Note: the PDK is modified. The flow below ran on IHP SG13G2 with a modified .lib file, in which the cells' delays, pin capacitances and power were randomly rescaled. The results are therefore not those of the original IHP SG13G2. The other PDK files (.lef, .gds, wire RC) are unchanged.

### src/rtl/zdos_pkg.sv
// zdos_pkg: shared definitions for the TR-DOS entry/exit trap.
//   state_e        FSM encoding (IDLE / DECIDE / HOLD)
//   TRAP_PAGE_DEF  default high address byte that arms DOS turn-on
//   RAM_BOUND_DEF  default za[15:14] threshold for a RAM fetch
//   NMI_VECTOR     Z80 NMI entry address
package zdos_pkg;

    typedef enum logic [1:0] {
        StIdle   = 2'd0,
        StDecide = 2'd1,
        StHold   = 2'd2
    } state_e;

    localparam logic [7:0]  TRAP_PAGE_DEF = 8'h3D;
    localparam logic [1:0]  RAM_BOUND_DEF = 2'b01;
    localparam logic [15:0] NMI_VECTOR    = 16'h0066;

endpackage

### src/rtl/zdos_trap_if.sv
// zdos_trap_if: Z80 bus sampling inputs and DOS-controller request outputs of zdos_trap.
//   master modport: bus/controller side (drives Z80 signals, receives pulses)
//   slave modport : zdos_trap side
//   Signals: zpos, za[15:0], m1_n, mreq_n, rfsh_n, basic48, dos, cpm_n, nmi_pend (to trap);
//            dos_turn_on, dos_turn_off, m1_fetch (from trap).
interface zdos_trap_if;
    logic        zpos;
    logic [15:0] za;
    logic        m1_n;
    logic        mreq_n;
    logic        rfsh_n;
    logic        basic48;
    logic        dos;
    logic        cpm_n;
    logic        nmi_pend;
    logic        dos_turn_on;
    logic        dos_turn_off;
    logic        m1_fetch;

    modport master (
        output zpos, za, m1_n, mreq_n, rfsh_n, basic48, dos, cpm_n, nmi_pend,
        input  dos_turn_on, dos_turn_off, m1_fetch
    );

    modport slave (
        input  zpos, za, m1_n, mreq_n, rfsh_n, basic48, dos, cpm_n, nmi_pend,
        output dos_turn_on, dos_turn_off, m1_fetch
    );
endinterface

### src/rtl/zdos_trap_decode.sv
// zdos_trap_decode: combinational decision for one latched opcode fetch.
//   addr_i, basic48_i, dos_i, cpm_n_i, nmi_pend_i : snapshot taken at the qualifying zpos
//   turn_on_o / turn_off_o                        : DOS on / off request (never both)
// Optional feature: ZDOS_NMI_TRAP_EN enables NMI-vector entry into DOS.
module zdos_trap_decode
    import zdos_pkg::*;
#(
    parameter logic [7:0] TrapPage = TRAP_PAGE_DEF,
    parameter logic [1:0] RamBound = RAM_BOUND_DEF
) (
    input  logic [15:0] addr_i,
    input  logic        basic48_i,
    input  logic        dos_i,
    input  logic        cpm_n_i,
    input  logic        nmi_pend_i,
    output logic        turn_on_o,
    output logic        turn_off_o
);

    logic rom_trap;
    logic nmi_trap;

    assign rom_trap = basic48_i & (addr_i[15:8] == TrapPage);

`ifdef ZDOS_NMI_TRAP_EN
    // Magic/NMI entry: DOS ROM is forced in regardless of which ROM page is mapped.
    assign nmi_trap = nmi_pend_i & (addr_i == NMI_VECTOR);
`else
    logic unused_nmi;
    assign unused_nmi = ^{nmi_pend_i, addr_i[7:0]};
    assign nmi_trap   = 1'b0;
`endif

    // dos selects which condition may fire, so the two outputs are exclusive.
    assign turn_on_o  = cpm_n_i & ~dos_i & (rom_trap | nmi_trap);
    assign turn_off_o = cpm_n_i & dos_i & (addr_i[15:14] >= RamBound);

endmodule

### src/rtl/zdos_trap.sv
// zdos_trap: watches Z80 M1 opcode fetches and emits one-fclk dos_turn_on / dos_turn_off
// requests; one decision per M1 cycle.
//   fclk  : system clock
//   rst_n : synchronous active-low reset
//   bus   : zdos_trap_if.slave (Z80 sampling inputs, pulse outputs)
// Optional feature: ZDOS_NMI_TRAP_EN (see zdos_trap_decode).
module zdos_trap
    import zdos_pkg::*;
#(
    parameter logic [7:0] TrapPage = TRAP_PAGE_DEF,
    parameter logic [1:0] RamBound = RAM_BOUND_DEF
) (
    input  logic        fclk,
    input  logic        rst_n,
    zdos_trap_if.slave  bus
);

    state_e      state_q;
    logic [15:0] addr_q;
    logic        basic48_q;
    logic        dos_q;
    logic        cpm_n_q;
    logic        nmi_pend_q;
    logic        on_q;
    logic        off_q;
    logic        fetch_q;

    logic        fetch_qual;
    logic        dec_on;
    logic        dec_off;

    // Opcode fetch: M1 with MREQ outside refresh; interrupt acknowledge has MREQ high.
    assign fetch_qual = bus.zpos & ~bus.m1_n & ~bus.mreq_n & bus.rfsh_n;

    zdos_trap_decode #(
        .TrapPage (TrapPage),
        .RamBound (RamBound)
    ) u_decode (
        .addr_i     (addr_q),
        .basic48_i  (basic48_q),
        .dos_i      (dos_q),
        .cpm_n_i    (cpm_n_q),
        .nmi_pend_i (nmi_pend_q),
        .turn_on_o  (dec_on),
        .turn_off_o (dec_off)
    );

    always_ff @(posedge fclk) begin
        if (!rst_n) begin
            state_q    <= StIdle;
            addr_q     <= '0;
            basic48_q  <= 1'b0;
            dos_q      <= 1'b0;
            cpm_n_q    <= 1'b1;
            nmi_pend_q <= 1'b0;
            on_q       <= 1'b0;
            off_q      <= 1'b0;
            fetch_q    <= 1'b0;
        end else begin
            on_q    <= 1'b0;
            off_q   <= 1'b0;
            fetch_q <= 1'b0;
            case (state_q)
                StIdle: begin
                    if (fetch_qual) begin
                        addr_q     <= bus.za;
                        basic48_q  <= bus.basic48;
                        dos_q      <= bus.dos;
                        cpm_n_q    <= bus.cpm_n;
                        nmi_pend_q <= bus.nmi_pend;
                        state_q    <= StDecide;
                    end
                end
                StDecide: begin
                    on_q    <= dec_on;
                    off_q   <= dec_off;
                    fetch_q <= 1'b1;
                    state_q <= StHold;
                end
                StHold: begin
                    // Only a zpos with M1 released ends the cycle; no re-decision before.
                    if (bus.zpos && bus.m1_n) begin
                        state_q <= StIdle;
                    end
                end
                default: state_q <= StIdle;
            endcase
        end
    end

    assign bus.dos_turn_on  = on_q;
    assign bus.dos_turn_off = off_q;
    assign bus.m1_fetch     = fetch_q;

endmodule

### src/flat_wrapper.sv
// flat-port wrapper written by rule: the top's interface ports become plain ports
module zdos_trap_flat import zdos_pkg::*;
#(
    parameter logic [7:0] TrapPage = TRAP_PAGE_DEF,
    parameter logic [1:0] RamBound = RAM_BOUND_DEF
)
  (fclk, rst_n, bus_zpos, bus_za, bus_m1_n, bus_mreq_n, bus_rfsh_n, bus_basic48, bus_dos, bus_cpm_n, bus_nmi_pend, bus_dos_turn_on, bus_dos_turn_off, bus_m1_fetch);
  zdos_trap_if bus_i ();
  input  logic fclk;
  input  logic rst_n;
  input wire logic [$bits(bus_i.zpos)-1:0] bus_zpos;
  input wire logic [$bits(bus_i.za)-1:0] bus_za;
  input wire logic [$bits(bus_i.m1_n)-1:0] bus_m1_n;
  input wire logic [$bits(bus_i.mreq_n)-1:0] bus_mreq_n;
  input wire logic [$bits(bus_i.rfsh_n)-1:0] bus_rfsh_n;
  input wire logic [$bits(bus_i.basic48)-1:0] bus_basic48;
  input wire logic [$bits(bus_i.dos)-1:0] bus_dos;
  input wire logic [$bits(bus_i.cpm_n)-1:0] bus_cpm_n;
  input wire logic [$bits(bus_i.nmi_pend)-1:0] bus_nmi_pend;
  output wire logic [$bits(bus_i.dos_turn_on)-1:0] bus_dos_turn_on;
  output wire logic [$bits(bus_i.dos_turn_off)-1:0] bus_dos_turn_off;
  output wire logic [$bits(bus_i.m1_fetch)-1:0] bus_m1_fetch;
  assign bus_i.zpos = bus_zpos;
  assign bus_i.za = bus_za;
  assign bus_i.m1_n = bus_m1_n;
  assign bus_i.mreq_n = bus_mreq_n;
  assign bus_i.rfsh_n = bus_rfsh_n;
  assign bus_i.basic48 = bus_basic48;
  assign bus_i.dos = bus_dos;
  assign bus_i.cpm_n = bus_cpm_n;
  assign bus_i.nmi_pend = bus_nmi_pend;
  assign bus_dos_turn_on = bus_i.dos_turn_on;
  assign bus_dos_turn_off = bus_i.dos_turn_off;
  assign bus_m1_fetch = bus_i.m1_fetch;
  zdos_trap #(.TrapPage(TrapPage), .RamBound(RamBound)) u_core (.fclk(fclk), .rst_n(rst_n), .bus(bus_i));
endmodule
### config.mk
export PLATFORM = ihp-sg13g2
export DESIGN_NAME = zdos_trap_flat
export DESIGN_NICKNAME = d
export VERILOG_FILES = /design/src/rtl/zdos_pkg.sv /design/src/rtl/zdos_trap_if.sv /design/src/rtl/zdos_trap_decode.sv /design/src/rtl/zdos_trap.sv /design/src/flat_wrapper.sv
export SDC_FILE = /design/constraint.sdc
export NUM_CORES = 1
export LEC_CHECK = 0
export BUFFER_PORTS_ARGS = -buffer_cell sg13g2_buf_2
export CAP_MARGIN = 20
export CORE_MARGIN = 20
export CORE_UTILIZATION = 35
export DETAILED_ROUTE_END_ITERATION = 12
export LIB_FILES = /design/modified/sg13g2_stdcell_typ_1p20V_25C.lib
export SKIP_CTS_REPAIR_TIMING = 1
export SLEW_MARGIN = 40
export SYNTH_ARGS = -nofsm -noshare
export SYNTH_HDL_FRONTEND = slang
export SYNTH_SLANG_ARGS = --single-unit
export TNS_END_PERCENT = 50
### constraint.sdc
create_clock -name fclk -period 0.85 [get_ports fclk]
set_input_delay 0.0425 -clock fclk [delete_from_list [all_inputs] [get_ports fclk]]
set_output_delay 0.0425 -clock fclk [all_outputs]
set_load 0.01 [all_outputs]
### ihp-sg13g2_excerpts/config.mk
# Some lines of ihp-sg13g2/config.mk
# The design's config.mk overrides what is set with ?=.
export DONT_USE_CELLS += \
sg13g2_lgcp_1 \
sg13g2_sighold \
sg13g2_slgcp_1 \
sg13g2_dfrbp_2
export MIN_ROUTING_LAYER    ?= Metal2
export MAX_ROUTING_LAYER    ?= Metal5
### ihp-sg13g2_excerpts/tech.lef
# Some lines of ihp-sg13g2/lef/sg13g2_tech.lef
LAYER Metal1
  TYPE ROUTING ;
  DIRECTION HORIZONTAL ;
  PITCH 0.42 ;
  WIDTH 0.16 ;
END Metal1
LAYER Metal2
  TYPE ROUTING ;
  DIRECTION VERTICAL ;
  PITCH 0.48 ;
  WIDTH 0.20 ;
END Metal2
LAYER Metal3
  TYPE ROUTING ;
  DIRECTION HORIZONTAL ;
  PITCH 0.42 ;
  WIDTH 0.20 ;
END Metal3
LAYER Metal4
  TYPE ROUTING ;
  DIRECTION VERTICAL ;
  PITCH 0.48 ;
  WIDTH 0.20 ;
END Metal4
LAYER Metal5
  TYPE ROUTING ;
  DIRECTION HORIZONTAL ;
  PITCH 0.42 ;
  WIDTH 0.20 ;
END Metal5
# Some lines of ihp-sg13g2/lef/sg13g2_stdcell.lef
SITE CoreSite
  CLASS CORE ;
  SIZE 0.48 BY 3.78 ;
END CoreSite
### ihp-sg13g2_excerpts/setRC.tcl
# Some lines of ihp-sg13g2/setRC.tcl
# Resistance in kohm and capacitance in pF, per um of wire. Final timing uses extracted values instead.
set_layer_rc -layer Metal2 -resistance 2.53519E-03 -capacitance 1.69121E-04
set_layer_rc -layer Metal3 -resistance 1.54329E-03 -capacitance 1.82832E-04
set_layer_rc -layer Metal4 -resistance 6.31424E-04 -capacitance 1.66454E-04
set_layer_rc -layer Metal5 -resistance 6.84051E-04 -capacitance 8.57431E-05
set_wire_rc -signal -resistance 2.07259E-03 -capacitance 1.73072E-04
set_wire_rc -clock -resistance 2.48603E-03 -capacitance 1.44812E-04
### ihp-sg13g2_excerpts/modified/cells.lib
/* modified .lib: these are not the original PDK's values */
/* Excerpt of the modified library that the flow read. Cells: for some kinds of gate, the type with
   the most total area after synthesis of run 1. It also covers part of the worst setup path after
   synthesis of run 1. Some of that path's arcs have their delay table, with only the index points
   near the path's slews and loads. Of an arc's conditions, only those that set its delay on the
   path are kept. Further tables are examples, with their first few index points only. Other cells,
   attributes and tables are omitted. */
/* /design/modified/sg13g2_stdcell_typ_1p20V_25C.lib (modified) */
library (sg13g2_stdcell_typ_1p20V_25C) {
  delay_model : table_lookup;
  capacitive_load_unit (1,pf);
  leakage_power_unit : "1pW";
  time_unit : "1ns";
  voltage_unit : "1V";
  nom_voltage : 1.2;
  power_lut_template (POWER_7x7ds1) {
    variable_1 : input_transition_time;
    variable_2 : total_output_net_capacitance;
  }
  lu_table_template (TIMING_DELAY_7x7ds1) {
    variable_1 : input_net_transition;
    variable_2 : total_output_net_capacitance;
  }
  power_lut_template (passive_POWER_7x1ds1) {
    variable_1 : input_transition_time;
  }
  cell (sg13g2_a21oi_1) {
    area : 9.072;
    cell_leakage_power : 85.8578;
    pin (Y) {
      direction : "output";
      function : "!((A1*A2)+B1)";
      timing () {
        related_pin : "A1";
        timing_sense : negative_unate;
        timing_type : combinational;
        cell_rise (TIMING_DELAY_7x7ds1) {
          index_1 ("0.0186, 0.0966");
          index_2 ("0.001, 0.0234, 0.039");
          values ( \
            "0.0389355, 0.148323, 0.223051", \
            "0.0602977, 0.175264, 0.250344" \
          );
        }
      }
    }
    pin (A1) {
      direction : "input";
      capacitance : 0.00247141;
      rise_capacitance : 0.00244845;
      fall_capacitance : 0.00249437;
    }
    pin (A2) {
      direction : "input";
      capacitance : 0.00250058;
      rise_capacitance : 0.00253857;
      fall_capacitance : 0.00246259;
    }
    pin (B1) {
      direction : "input";
      capacitance : 0.0023602;
      rise_capacitance : 0.00241802;
      fall_capacitance : 0.00230239;
    }
  }
  cell (sg13g2_and2_1) {
    area : 9.072;
    cell_leakage_power : 105.96;
    pin (X) {
      direction : "output";
      function : "(A*B)";
      timing () {
        related_pin : "A";
        timing_sense : positive_unate;
        timing_type : combinational;
        cell_rise (TIMING_DELAY_7x7ds1) {
          index_1 ("0.0186, 0.0966");
          index_2 ("0.001, 0.0234");
          values ( \
            "0.08022, 0.163449", \
            "0.11917, 0.203576" \
          );
        }
      }
      internal_power () {
        related_pin : "B";
        rise_power (POWER_7x7ds1) {
          index_1 ("0.0186, 0.0966");
          index_2 ("0.001, 0.0234, 0.039");
          values ( \
            "0.00985339, 0.0103609, 0.0103638", \
            "0.00954252, 0.00999682, 0.0101183" \
          );
        }
      }
    }
    pin (A) {
      direction : "input";
      capacitance : 0.00195777;
      rise_capacitance : 0.00195916;
      fall_capacitance : 0.00195637;
    }
    pin (B) {
      direction : "input";
      capacitance : 0.00195281;
      rise_capacitance : 0.00199391;
      fall_capacitance : 0.00191171;
    }
  }
  cell (sg13g2_buf_8) {
    area : 23.5872;
    cell_leakage_power : 540.298;
    pin (X) {
      direction : "output";
      function : "A";
      timing () {
        related_pin : "A";
        timing_sense : positive_unate;
        timing_type : combinational;
        cell_rise (TIMING_DELAY_7x7ds1) {
          index_1 ("0.0966, 0.174, 0.3294");
          index_2 ("0.001, 0.1872");
          values ( \
            "0.0721324, 0.129125", \
            "0.0910725, 0.149577", \
            "0.11846, 0.180401" \
          );
        }
      }
    }
    pin (A) {
      direction : "input";
      capacitance : 0.00788052;
      rise_capacitance : 0.00801214;
      fall_capacitance : 0.0077489;
    }
  }
  cell (sg13g2_dfrbpq_1) {
    area : 48.9888;
    cell_leakage_power : 643.25;
    pin (Q) {
      direction : "output";
      function : "IQ";
      timing () {
        related_pin : "CLK";
        timing_sense : non_unate;
        timing_type : rising_edge;
        cell_fall (TIMING_DELAY_7x7ds1) {
          index_1 ("0.0186, 0.0966, 0.174");
          index_2 ("0.001, 0.0234");
          values ( \
            "0.185142, 0.250942", \
            "0.230273, 0.296224", \
            "0.260612, 0.326528" \
          );
        }
      }
    }
    pin (CLK) {
      direction : "input";
      capacitance : 0.00288047;
      rise_capacitance : 0.00308812;
      fall_capacitance : 0.0026382;
      internal_power () {
        rise_power (passive_POWER_7x1ds1) {
          index_1 ("0.0186, 0.0966");
          values ( \
            "0.0110468, 0.0106605" \
          );
        }
      }
    }
    pin (D) {
      direction : "input";
      capacitance : 0.0014764;
      rise_capacitance : 0.00146591;
      fall_capacitance : 0.00148691;
    }
    pin (RESET_B) {
      direction : "input";
      capacitance : 0.00529013;
      rise_capacitance : 0.00530045;
      fall_capacitance : 0.00528152;
    }
    ff (IQ,IQN) {
      clear : "RESET_B'";
      clocked_on : "CLK";
      next_state : "D";
    }
  }
  cell (sg13g2_inv_1) {
    area : 5.4432;
    cell_leakage_power : 40.322;
    pin (Y) {
      direction : "output";
      function : "!(A)";
      timing () {
        related_pin : "A";
        timing_sense : negative_unate;
        timing_type : combinational;
        cell_rise (TIMING_DELAY_7x7ds1) {
          index_1 ("0.0186, 0.0966");
          index_2 ("0.001, 0.0234, 0.039");
          values ( \
            "0.0213873, 0.0882928, 0.133262", \
            "0.0414267, 0.132474, 0.179236" \
          );
        }
      }
    }
    pin (A) {
      direction : "input";
      capacitance : 0.00240866;
      rise_capacitance : 0.00245213;
      fall_capacitance : 0.0023652;
    }
  }
  cell (sg13g2_mux2_1) {
    area : 18.144;
    cell_leakage_power : 320.241;
    pin (X) {
      direction : "output";
      function : "(!S*A0)+(S*A1)";
      timing () {
        related_pin : "S";
        timing_sense : negative_unate;
        timing_type : combinational;
        when : "(A0 * !A1)";
        cell_fall (TIMING_DELAY_7x7ds1) {
          index_1 ("0.0186, 0.0966");
          index_2 ("0.001, 0.0234, 0.039");
          values ( \
            "0.113658, 0.167841, 0.197465", \
            "0.141033, 0.195158, 0.224882" \
          );
        }
      }
      internal_power () {
        related_pin : "S";
        rise_power (POWER_7x7ds1) {
          index_1 ("0.0186, 0.0966");
          index_2 ("0.001, 0.0234");
          values ( \
            "0.0147951, 0.0154155", \
            "0.0146463, 0.0152352" \
          );
        }
      }
    }
    pin (A0) {
      direction : "input";
      capacitance : 0.00255811;
      rise_capacitance : 0.00259717;
      fall_capacitance : 0.00251903;
    }
    pin (A1) {
      direction : "input";
      capacitance : 0.00265384;
      rise_capacitance : 0.00269275;
      fall_capacitance : 0.00261493;
    }
    pin (S) {
      direction : "input";
      capacitance : 0.00464629;
      rise_capacitance : 0.00468886;
      fall_capacitance : 0.00460371;
    }
  }
  cell (sg13g2_nand2b_1) {
    area : 9.072;
    cell_leakage_power : 132.477;
    pin (Y) {
      direction : "output";
      function : "!(!A_N*B)";
      timing () {
        related_pin : "A_N";
        timing_sense : positive_unate;
        timing_type : combinational;
        cell_rise (TIMING_DELAY_7x7ds1) {
          index_1 ("0.0186, 0.0966, 0.174");
          index_2 ("0.001, 0.0234");
          values ( \
            "0.0406301, 0.0916991", \
            "0.0666441, 0.118158", \
            "0.0830505, 0.135036" \
          );
        }
      }
    }
    pin (A_N) {
      direction : "input";
      capacitance : 0.00230945;
      rise_capacitance : 0.00234026;
      fall_capacitance : 0.00227863;
    }
    pin (B) {
      direction : "input";
      capacitance : 0.00311613;
      rise_capacitance : 0.00323802;
      fall_capacitance : 0.00299425;
    }
  }
  cell (sg13g2_nor2b_1) {
    area : 9.072;
    cell_leakage_power : 155.007;
    pin (Y) {
      direction : "output";
      function : "!(A+!B_N)";
    }
    pin (A) {
      direction : "input";
      capacitance : 0.00292348;
      rise_capacitance : 0.00299738;
      fall_capacitance : 0.00284958;
    }
    pin (B_N) {
      direction : "input";
      capacitance : 0.00226593;
      rise_capacitance : 0.00229613;
      fall_capacitance : 0.00223574;
    }
  }
  cell (sg13g2_nor4_2) {
    area : 21.7728;
    pin (Y) {
      direction : "output";
      function : "!(A+B+C+D)";
      timing () {
        related_pin : "A";
        timing_sense : negative_unate;
        timing_type : combinational;
        cell_rise (TIMING_DELAY_7x7ds1) {
          index_1 ("0.0186, 0.0966");
          index_2 ("0.001, 0.0468");
          values ( \
            "0.149013, 0.517393", \
            "0.183124, 0.552241" \
          );
        }
      }
    }
    pin (A) {
      direction : "input";
      capacitance : 0.00575888;
      rise_capacitance : 0.00569235;
      fall_capacitance : 0.0058254;
    }
    pin (B) {
      direction : "input";
      capacitance : 0.00571716;
      rise_capacitance : 0.00569981;
      fall_capacitance : 0.0057345;
    }
    pin (C) {
      direction : "input";
      capacitance : 0.00567206;
      rise_capacitance : 0.00570015;
      fall_capacitance : 0.00564397;
    }
    pin (D) {
      direction : "input";
      capacitance : 0.00553397;
      rise_capacitance : 0.00571868;
      fall_capacitance : 0.00534926;
    }
  }
  cell (sg13g2_tiehi) {
    area : 7.2576;
    cell_leakage_power : 54.5821;
    pin (L_HI) {
      direction : "output";
      function : "1";
    }
  }
}
(results with the modified .lib)
=== After elaboration in Yosys (flattened, before gate mapping) ===
Cells that the tools add are included.

* Order comparisons: 1
* Bitwise logic cells: 11
* Eq/ne operators: 5
* Reductions and logical operators: 5
* Multiplexer cells: 4

{| class="wikitable"
|+ Operators by type and width
! cell !! number
|-
| $and 1x1->1 || 8
|-
| $eq 8x6->1 const B || 1
|-
| $pmux 2 s3 || 1
|-
| $reduce_and 2->1 || 3
|-
| $mux 2 || 2
|-
| $ne 2x1->1 const B || 2
|-
| $not 1->1 || 3
|-
| $eq 2x1->1 const B || 1
|-
| $eq 2x2->1 const B || 1
|-
| $ge 2x1->1 const B || 1
|-
| $logic_not 2->1 || 1
|-
| $logic_and 1x1->1 || 1
|-
| $mux 1 || 1
|}

* Output and inout port bits: 3
* Logic and storage cells: 34
* Bits of input ports: 26
* Flip-flop bits (word level): 24

=== Logic depth before layout (Yosys ltp) ===
Gate-level depths: netlist of run 1.

* Depth in word-level cells: 6
* Depth in mapped cells: 4
* Depth with buffers taken out: 3

=== Cells and area by module ===
From an unflattened synthesis of run 1, not the netlist that was laid out.

* Cell total of the unflattened synthesis: 112
* Area, all modules: 2240.8 µm²

{| class="wikitable"
|+ By module, submodules not included
! module !! sequential area each (µm²) !! cells an instance !! area an instance (µm²) !! times used
|-
| zdos_trap || 1224.7 || 105 || 2164.6 || 1
|-
| zdos_trap_decode || 0.0 || 7 || 76.2 || 1
|}

=== Worst setup path before layout of run 1 ===
Ideal clock, no wire load.

* Path kind: register to register
* From: reg u_core.state_q[0]
* To: reg u_core.cpm_n_q
* Clock period less this slack: 0.886 ns
* Path buffers: 1
* Arrival: 0.743 ns
* Required time: 0.706 ns
* Setup slack: -0.036 ns
* Cell stages (with the launch flop): 4
* Setup time: 0.144 ns
* Cell sequence: dfrbpq_1 nor4_2 buf_8 mux2_1

* Longest elaborated chain between the ends: 2

{| class="wikitable"
|+ Ends and longest elaborated chain
! item !! line !! RTL
|-
| start, declared || zdos_trap.sv:18 || <nowiki>state_e state_q;</nowiki>
|-
| start signal, assigned || zdos_trap.sv:50 || <nowiki>state_q <= StIdle;</nowiki>
|-
| start signal, assigned || zdos_trap.sv:71 || <nowiki>state_q <= StDecide;</nowiki>
|-
| start signal, assigned || zdos_trap.sv:78 || <nowiki>state_q <= StHold;</nowiki>
|-
| $logic_not 2->1 || zdos_trap.sv:63 || <nowiki>case (state_q)</nowiki>
|-
| $reduce_and 2->1 (no source line) || - ||
|-
| end signal, assigned || zdos_trap.sv:69 || <nowiki>cpm_n_q <= bus.cpm_n;</nowiki>
|-
| end, declared || zdos_trap.sv:22 || <nowiki>logic cpm_n_q;</nowiki>
|}

No other way between the ends.
A chain may end at the register's enable or synchronous reset.

=== Worst setup path in the final report of run 1 ===
* From: reg u_core.state_q[1]
* To: reg u_core.addr_q[10]

* Longest elaborated chain between the ends: 2

{| class="wikitable"
|+ Ends and longest elaborated chain
! item !! line !! RTL
|-
| $logic_not 2->1 || zdos_trap.sv:63 ||
|-
| $reduce_and 2->1 (no source line) || - ||
|-
| end signal, assigned || zdos_trap.sv:66 || <nowiki>addr_q <= bus.za;</nowiki>
|-
| end, declared || zdos_trap.sv:19 || <nowiki>logic [15:0] addr_q;</nowiki>
|}

No other way between the ends.

=== Cells and area after synthesis of run 1, for the excerpt's cell types ===
{| class="wikitable"
|+ Cells by type
! library cell !! number !! area of all instances (µm²)
|-
| dfrbpq_1 || 16 || 783.8
|-
| and2_1 || 23 || 208.7
|-
| mux2_1 || 9 || 163.3
|-
| nand2b_1 || 4 || 36.3
|-
| nor2b_1 || 3 || 27.2
|-
| buf_8 || 1 || 23.6
|-
| nor4_2 || 1 || 21.8
|-
| inv_1 || 2 || 10.9
|-
| a21oi_1 || 1 || 9.1
|-
| tiehi || 1 || 7.3
|-
| other types (7) || 11 || 117.9
|-
| all cells || 72 || 1409.8
|}

=== Slew, load and delay along the worst setup path after synthesis of run 1 ===
Ideal clock, no wire load.

* Path kind: register to register
* Launch clock arrival: 0.0000 ns

{| class="wikitable"
|+ Arcs
! library cell !! pins !! edges !! slew at the input (ns) !! load capacitance (pF) !! arc delay (ns)
|-
| dfrbpq_1 || CLK to Q || rise to fall || 0.0000 || 0.0109 || 0.2035
|-
| nor4_2 || A to Y || fall to rise || 0.0515 || 0.0174 || 0.2952
|-
| buf_8 || A to X || rise to rise || 0.2757 || 0.0442 || 0.1231
|-
| mux2_1 || S to X || rise to fall || 0.0355 || 0.0015 || 0.1208
|}

* Arrival: 0.7425 ns
* Required time: 0.7063 ns
* Setup slack: -0.0362 ns

(results with the modified .lib)
==> impl_metrics.py, run 1 <==
metrics = {
    "run_status": {
        "outcome": "finished, final reports clean",
    },
    "clock_tree": {
        "cts_sinks": 16,
        "htree_levels": 2,
        "cts_buffer_depth": 2,
        "cts_tree": "built",
        "cts_inserted_buffers": 5,
        "clock_latency_ps": 130,
        "cts_root_buf": "buf_2",
        "path_clk_slew_ps": 30,
    },
    "synthesis": {
        "ys_seq_area_share_pct": 55.6,
        "yosys_register_bits": 16,
        "synth.top_cell.area_share_pct": 55.6,
        "synth_area_leaders": "dfrbpq_1, and2_1, mux2_1, mux2_2, nand2b_1",
        "netlist_instances": 72,
        "yosys_warnings": 1,
        "synth_area_um2": 1410,
        "postSynthAreaPerCell_um2": 19.6,
        "synth.distinct_cells": 17,
        "yosys.area.top_type": "dfrbpq_1",
    },
    "global_route": {
        "grt_pass1_wl_mm": 3.66,
        "grt_pass1_vias": 610,
        "grt_antenna_before_repair": 0,
        "grt_usage_pct": 3.29,
        "grt-ovfl-total": 0,
        "grt_max_degree": 9,
    },
    "sta": {
        "tightest_slew_ps": 151,
        "drv_slew": 0,
        "period_share_pct": 98.9,
        "setup_viol": 0,
        "fin_setup_tns_ps": 0,
        "fin_crit_ps": 841,
        "rsz0062_at_grt": "yes",
        "clock.fmax_mhz": 1190,
        "setup_ws_ps": 9.34,
        "slew_headroom_pct": 94.0,
        "finalClockSkew_ps": 5.14,
        "drv_fanout": 0,
        "hold_violations": 0,
    },
    "setup_path": {
        "timing.rr.end": "u_core.addr_q[10]$_SDFFE_PN0P_",
        "path_depth": 4,
        "worstSetupEndpointType": "flip-flop",
        "crit_end": "u_core.addr_q[10]$_SDFFE_PN0P_",
        "critPathLaunch": "u_core.state_q[1]$_SDFFE_PN0P_",
        "regToRegStartpoint": "u_core.state_q[1]$_SDFFE_PN0P_",
        "critical_path_buf_inv_count": 2,
        "reg2reg_depth": 4,
        "slowest_delay_ps": 220,
        "cp.arrival_ps": 840,
        "criticalPathCategory": "reg2reg",
        "crit_family": "flip-flops",
        "cp-start-kind": "flip-flop",
        "cp_max_fo": 5,
        "r2r_slack_ps": 9,
        "cp_cell_sequence": "nor4_2 > buf_4 > buf_2 > mux2_1",
        "critical_path.slowest_cell": "dfrbpq_2",
        "critPathRequiredTime_ps": 850,
    },
    "detailed_routing": {
        "drt-total-wl_mm": 2.25,
        "drc": 0,
        "post_drt_wl_per_cell_um": 18.5,
        "final_antenna_net_count": 0,
        "drt_iter0_drc": 11,
        "firstDrtPassIters": 3,
        "vias": 549,
        "routed_via_density": 4.50,
    },
    "floorplan": {
        "io_pins": 29,
        "tap_cells": 0,
        "initial_core_util_pct": 37.1,
        "core_um2": 3800,
        "chipHeight_um": 103,
        "die_w_um": 103,
        "die-area_um2": 10700,
        "row_count": 16,
    },
    "cells_and_area": {
        "drive_gt1_share_pct": 27.9,
        "layout_common_cells": "buf_2, and2_1, tiehi",
        "num_antenna_cells": 0,
        "area_growth_pct": 30.5,
        "nets": 150,
        "final_common_cell": "buf_2",
    },
    "placed_design": {
        "dp_slack_ps": -19.1,
        "hpwlAfterDp_mm": 1.81,
        "place_congestion": 0.488,
        "io_buffers": 19,
    },
    "pwr": {
        "ir_drop_mv": 4.61,
        "total_leakage_power_uw": 0.125,
        "powerDensity_nw_per_um2": 832,
    },
    "worst_hold_path": {
        "worstHoldPathType": "in2reg",
    },
    "run": {
        "cap_violations": 0,
    },
}
-- state kept, by name, summed over array words and instances, names as in the netlist --
name and count:
u_core.addr_q 8, u_core.cpm_n_q 1, u_core.bus.m1_fetch 1, u_core.bus.dos_turn_off 1, u_core.basic48_q 1, u_core.bus.dos_turn_on 1, u_core.dos_q 1, u_core.state_q 2
-- stage by stage --
step                      cells  hold WS [ps]  instance area, µm²  total power (µW)  utilization, %
after floorplan              87           204                1520              1100               -
after global placement      112           263                1740              1160            45.8
after detailed placement    112           271                1740              1160            45.8
after CTS                   117           131                1790              1530            47.0
after global routing        122           126                1840              1580            48.4
final                       122           133                1840              1530            48.4
-- final cells by class --
class	instances	area [µm²]
repair buffers	33	299
flip-flops and latches	16	787
multi-input cells	50	581
fillers	233	1960
tie cells	16	116
clock buffers	5	45.4
inverters	2	10.9
-- routing by layer --
metal	up-vias	wire [µm]	global-route usage, %
Metal1	332	-	-
Metal2	215	1370	9.07
Metal3	2	873	4.70
Metal4	0	10	0
Metal5	-	0	0
-- cell usage after synthesis --
library cell and count:
and2_1 23, buf_8 1, nor2_1 1, inv_1 2, nand3_1 1, buf_1 2
nand4_1 2, mux2_2 2, nor4_2 1, a21oi_1 1, dfrbpq_1 16, nand2b_1 4
nor2b_1 3, tiehi 1, mux2_1 9, nand2_1 1, nor3_1 2
-- tightest hold or removal path, delay by kind of cell --
family	cells	cell delay [ps]
buffers and inverters	1	40
multiplexers	1	70
AND/OR/NAND/NOR	1	40
-- worst min-delay path by stage --
stage	startpoint	to	slack (ps)	cells after the start
2_1_floorplan	bus_m1_n	u_core.state_q[1]$_SDFFE_PN0P_	200	3
3_3_place_gp	bus_cpm_n	u_core.cpm_n_q$_SDFFE_PN1P_	260	3
3_5_place_dp	bus_cpm_n	u_core.cpm_n_q$_SDFFE_PN1P_	270	3
4_1_cts	bus_cpm_n	u_core.cpm_n_q$_SDFFE_PN1P_	130	3
5_1_grt	bus_cpm_n	u_core.cpm_n_q$_SDFFE_PN1P_	130	3
6_report	bus_cpm_n	u_core.cpm_n_q$_SDFFE_PN1P_	130	3
-- cell families after synthesis --
group / after synthesis / synth area share [%]
AND/OR/NAND/NOR: 38 / 25.4
flip-flops: 16 / 55.6
multiplexers: 11 / 14.4
buffers and inverters: 5 / 3.47
AO/OA/AOI/OAI: 1 / 0.644
other: 1 / 0.515
-- power by group --
| part | switching, µW | internal (µW) | total, µW |
|---|---|---|---|
| combinational | 35.6 | 89.0 | 125 |
| sequential | 3.66 | 1030 | 1030 |
| clock | 153 | 220 | 374 |
Power figures use the tool's default switching activity.
==> run 2, diff against run 1 <==
--- a/config.mk
+++ b/config.mk
@@ -7,10 +7,13 @@
 export LEC_CHECK = 0
 export BUFFER_PORTS_ARGS = -buffer_cell sg13g2_buf_2
 export CAP_MARGIN = 20
+export CELL_PAD_IN_SITES_DETAIL_PLACEMENT = 1
+export CELL_PAD_IN_SITES_GLOBAL_PLACEMENT = 2
 export CORE_MARGIN = 20
-export CORE_UTILIZATION = 35
+export CORE_UTILIZATION = 29
 export DETAILED_ROUTE_END_ITERATION = 12
 export LIB_FILES = /design/modified/sg13g2_stdcell_typ_1p20V_25C.lib
+export PLACE_DENSITY_LB_ADDON = 0.1
 export SKIP_CTS_REPAIR_TIMING = 1
 export SLEW_MARGIN = 40
 export SYNTH_ARGS = -nofsm -noshare
(results with the modified .lib)
==> impl_metrics.py, run 2 (same netlist as run 1, synthesis figures left out) <==
metrics = {
    "pwr": {
        "ir_drop_mv": 4.62,
        "intPower_uw": 1330,
        "comb_power_share_pct": 7.6,
        "swShare_pct": 13.6,
        "p_seq_share_pct": 66.9,
        "clockPowerShare_pct": 25.5,
        "powerDensity_nw_per_um2": 861,
        "power.switching_uw": 210,
        "total_leakage_power_uw": 0.155,
    },
    "setup_path": {
        "critical_path_buf_inv_count": 1,
        "worstSetupEndpointType": "flip-flop",
        "cp_cell_sequence": "nor4_2 > buf_2 > mux2_2",
        "crit_family": "flip-flops",
        "slowest_delay_ps": 220,
        "critPathRequiredTime_ps": 850,
        "cp-start-kind": "flip-flop",
        "cp.arrival_ps": 850,
        "r2r_slack_ps": 1,
        "criticalPathCategory": "reg2reg",
        "critical_path.slowest_cell": "dfrbpq_2",
        "cp_max_fo": 5,
    },
    "global_route": {
        "grt_pass1_vias": 697,
        "grt-ovfl-total": 0,
        "grt_pass1_wl_mm": 4.00,
        "grt_max_degree": 8,
        "grt_usage_pct": 3.16,
        "grt_antenna_before_repair": 0,
    },
    "sta": {
        "finalClockSkew_ps": 2.25,
        "rsz0062_at_grt": "yes",
        "hold_violations": 0,
        "period_share_pct": 99.9,
        "fin_crit_ps": 849,
        "setup_viol": 0,
        "fin_setup_tns_ps": 0,
        "slew_headroom_pct": 93.1,
        "clock.fmax_mhz": 1180,
        "drv_fanout": 0,
        "tightest_slew_ps": 172,
        "drv_slew": 0,
    },
    "placed_design": {
        "hpwlAfterDp_mm": 1.91,
        "dp_cells": 113,
        "place_congestion": 0.485,
        "io_buffers": 19,
    },
    "detailed_routing": {
        "wl_metal2_mm": 1.37,
        "drt_iter0_drc": 13,
        "wl_metal4_um": 20,
        "vias": 562,
        "metal3WireLength_mm": 1.05,
        "firstDrtPassIters": 4,
        "drc": 0,
        "routed_via_density": 4.76,
        "post_drt_wl_per_cell_um": 20.6,
        "final_antenna_net_count": 0,
        "drt-total-wl_mm": 2.44,
    },
    "floorplan": {
        "row_count": 17,
        "initial_core_util_pct": 31.7,
        "tap_cells": 0,
        "core_um2": 4440,
        "die-area_um2": 12000,
        "io_pins": 29,
        "chipHeight_um": 110,
        "die_w_um": 110,
    },
    "run_status": {
        "outcome": "finished, final reports clean",
    },
    "cells_and_area": {
        "drive_gt1_share_pct": 27.1,
        "layout_common_cells": "buf_2, and2_1, tiehi",
        "largest_reg_flops": 8,
        "nets": 146,
        "largestRegisters": "u_core.addr_q (8), u_core.state_q (2)",
        "instances_no_fill": 118,
        "top_register": "u_core.addr_q",
        "final_common_cell": "buf_2",
        "num_antenna_cells": 0,
        "area_growth_pct": 26.8,
    },
    "clock_tree": {
        "cts_tree": "built",
        "clock_latency_ps": 140,
        "cts_buffer_depth": 2,
        "path_clk_slew_ps": 40,
        "cts_inserted_buffers": 5,
        "htree_levels": 2,
        "cts_root_buf": "buf_2",
        "cts_sinks": 16,
    },
    "run": {
        "cap_violations": 0,
    },
    "worst_hold_path": {
        "worstHoldPathType": "in2reg",
    },
}
run 2: per-layer routing:
layer   global-route usage [%]  part of all wire [%]  vias up
Metal1                       -                     -      325
Metal2                    7.74                    56      232
Metal3                    5.23                    43        5
Metal4                       0                  0.82        0
Metal5                       0                     0        -
run 2: area by class of cell:
type / instances / area, µm²
fill: 319 / 2650
sequential: 16 / 786
multi-input combinational: 50 / 581
timing repair buffer: 29 / 249
tie: 16 / 116
clock buffer: 5 / 45.4
inverter: 2 / 10.9
run 2: worst paths after layout:
kind	from	to	cells after the start
setup reg to reg	u_core.state_q[1]$_SDFFE_PN0P_	u_core.basic48_q$_SDFFE_PN0P_	3
hold / removal	rst_n	u_core.bus.dos_turn_off$_SDFF_PN0_	3
setup / recovery	u_core.state_q[1]$_SDFFE_PN0P_	u_core.basic48_q$_SDFFE_PN0P_	3
hold reg to reg	u_core.addr_q[12]$_SDFFE_PN0P_	u_core.bus.dos_turn_on$_SDFF_PN0_	2
run 2: tightest hold or removal path, delay by kind of cell:
kind | cells | cell delay [ps]
buffers and inverters | 1 | 60
and+or+nand+nor | 2 | 100
run 2: stage by stage:
step	hold slack, ps	utilization, %	total power, µW	worst slack, ps	instance area (µm²)
after floorplan	204	-	1100	-29.5	1520
after global placement	261	38.9	1160	9.79	1730
after global routing	111	40.2	1600	-43.2	1790
final	112	40.2	1540	1.27	1790
after detailed placement	260	38.9	1160	1.80	1730
after CTS	108	40.0	1550	-5.07	1770
run 2: power by group through the flow:
stage	Clock (µW)	Sequential (µW)	Combinational [µW]
after detailed placement	0	1040	117
after global routing	439	1030	130
after floorplan	0	1040	63.3
after global placement	0	1040	115
after CTS	407	1030	117
final	392	1030	117
==> run 3, diff against run 2 <==
==> constraint.sdc (replaced) <==
create_clock -name fclk -period 0.85 [get_ports fclk]
set_input_delay 0.17 -clock fclk [delete_from_list [all_inputs] [get_ports fclk]]
set_output_delay 0.17 -clock fclk [all_outputs]
set_load 0.01 [all_outputs]
(results with the modified .lib)
==> impl_metrics.py, run 3 (same netlist as run 1, synthesis figures left out) <==
metrics = {
    "cells_and_area": {
        "largest_reg_flops": 8,
        "layout_common_cells": "buf_2, and2_1, tiehi",
        "nets": 143,
        "final_core_util_pct": 39.9,
        "num_antenna_cells": 0,
        "top_register": "u_core.addr_q",
        "multi_input_area_um2": 581,
        "area_growth_pct": 25.6,
        "seq_area_um2": 786,
        "postLayoutCellArea_um2": 1770,
        "fill_cells": 321,
        "final_common_cell": "buf_2",
        "instances_no_fill": 115,
        "drive_gt1_share_pct": 27.8,
        "largestRegisters": "u_core.addr_q (8), u_core.state_q (2)",
    },
    "setup_path": {
        "reg2reg_depth": 3,
        "path_depth": 3,
        "crit_family": "flip-flops",
        "critPathRequiredTime_ps": 850,
        "cp.arrival_ps": 860,
        "worstSetupEndpointType": "flip-flop",
        "cp_max_fo": 5,
        "criticalPathCategory": "reg2reg",
        "slowest_delay_ps": 230,
        "cp-start-kind": "flip-flop",
        "r2r_slack_ps": -5,
        "critical_path.slowest_cell": "dfrbpq_2",
        "critical_path_buf_inv_count": 1,
        "cp_cell_sequence": "nor4_2 > buf_2 > mux2_2",
    },
    "placed_design": {
        "io_buffers": 19,
        "hpwlAfterDp_mm": 1.90,
        "place_congestion": 0.484,
        "placed_cell_area_um2": 1710,
        "dp_cells": 110,
    },
    "global_route": {
        "grt_max_degree": 9,
        "grt_usage_pct": 2.99,
        "grt_pass1_wl_mm": 3.72,
        "grt_pass1_vias": 640,
        "grt_antenna_before_repair": 0,
        "grt-ovfl-total": 0,
    },
    "detailed_routing": {
        "firstDrtPassIters": 3,
        "drc": 0,
        "vias": 556,
        "drt-total-wl_mm": 2.36,
        "drt_iter0_drc": 9,
        "routed_via_density": 4.83,
        "final_antenna_net_count": 0,
        "post_drt_wl_per_cell_um": 20.5,
    },
    "clock_tree": {
        "clock_latency_ps": 140,
        "htree_levels": 2,
        "path_clk_slew_ps": 40,
        "cts_sinks": 16,
        "cts_tree": "built",
        "cts_inserted_buffers": 5,
        "cts_buffer_depth": 2,
        "cts_root_buf": "buf_2",
    },
    "sta": {
        "fin_crit_ps": 855,
        "slew_headroom_pct": 93.2,
        "setup_ws_ps": -5.39,
        "tightest_slew_ps": 172,
        "hold_violations": 0,
        "setup_viol": 2,
        "drv_slew": 0,
        "rsz0062_at_grt": "yes",
        "clock.fmax_mhz": 1170,
        "finalClockSkew_ps": 4.18,
        "period_share_pct": 101,
        "drv_fanout": 0,
    },
    "run_status": {
        "violations": "negative setup slack",
        "outcome": "complete, but fails checks",
    },
    "floorplan": {
        "row_count": 17,
        "die-area_um2": 12000,
        "io_pins": 29,
        "core_um2": 4440,
        "chipHeight_um": 110,
        "die_w_um": 110,
        "tap_cells": 0,
        "initial_core_util_pct": 31.7,
    },
    "run": {
        "cap_violations": 0,
    },
    "pwr": {
        "ir_drop_mv": 7.11,
        "powerDensity_nw_per_um2": 866,
        "total_leakage_power_uw": 0.156,
    },
    "worst_hold_path": {
        "whs_path_depth": 3,
        "worstHoldPathType": "in2reg",
    },
}
==> run 3: cell count changes in the layout (fill, tap and decap cells not counted), sizes merged <==
cell / change
buf: -3
==> run 3: power by group <==
group / internal (µW) / switching [µW]
logic: 80.6 / 34.7
registers: 1030 / 3.82
clock network: 221 / 167
total: 1330 / 205
==> run 3: stage by stage <==
step           setup TNS [ps]  setup WS (ps)  total power (µW)  hold slack (ps)
2_1_floorplan            -335          -36.2              1100              299
3_3_place_gp             -621          -62.2              1150              320
3_5_place_dp             -558          -54.4              1160              319
4_1_cts                  -344          -36.5              1550              237
5_1_grt                  -673          -73.6              1590              238
6_report                -8.48          -5.39              1530              246
==> run 3: per-layer routing <==
| metal | track usage [%] | wire length (µm) |
|---|---|---|
| Metal4 | 0 | 0 |
| Metal3 | 4.93 | 1110 |
| Metal2 | 7.31 | 1250 |
| Metal5 | 0 | 0 |
==> run 3: worst reg2reg max path, stage by stage (launching register included) <==
cell      delay, ps
dfrbpq_2        230
nor4_2          210
buf_2           130
mux2_2          150
==> run 3: layout make-up <==
| type | count | share of cell area, % |
|---|---|---|
| clock buffer | 5 | 2.56 |
| multi-input combinational | 50 | 32.8 |
| timing repair buffer | 26 | 13.1 |
| tie | 16 | 6.56 |
| inverter | 2 | 0.615 |
| sequential | 16 | 44.4 |
==> run 3: worst paths after layout <==
path,end,startpoint
max reg2reg,u_core.basic48_q$_SDFFE_PN0P_,u_core.state_q[0]$_SDFFE_PN0P_
min,u_core.bus.dos_turn_on$_SDFF_PN0_,rst_n
max,u_core.basic48_q$_SDFFE_PN0P_,u_core.state_q[0]$_SDFFE_PN0P_
min reg2reg,u_core.bus.dos_turn_on$_SDFF_PN0_,u_core.addr_q[11]$_SDFFE_PN0P_
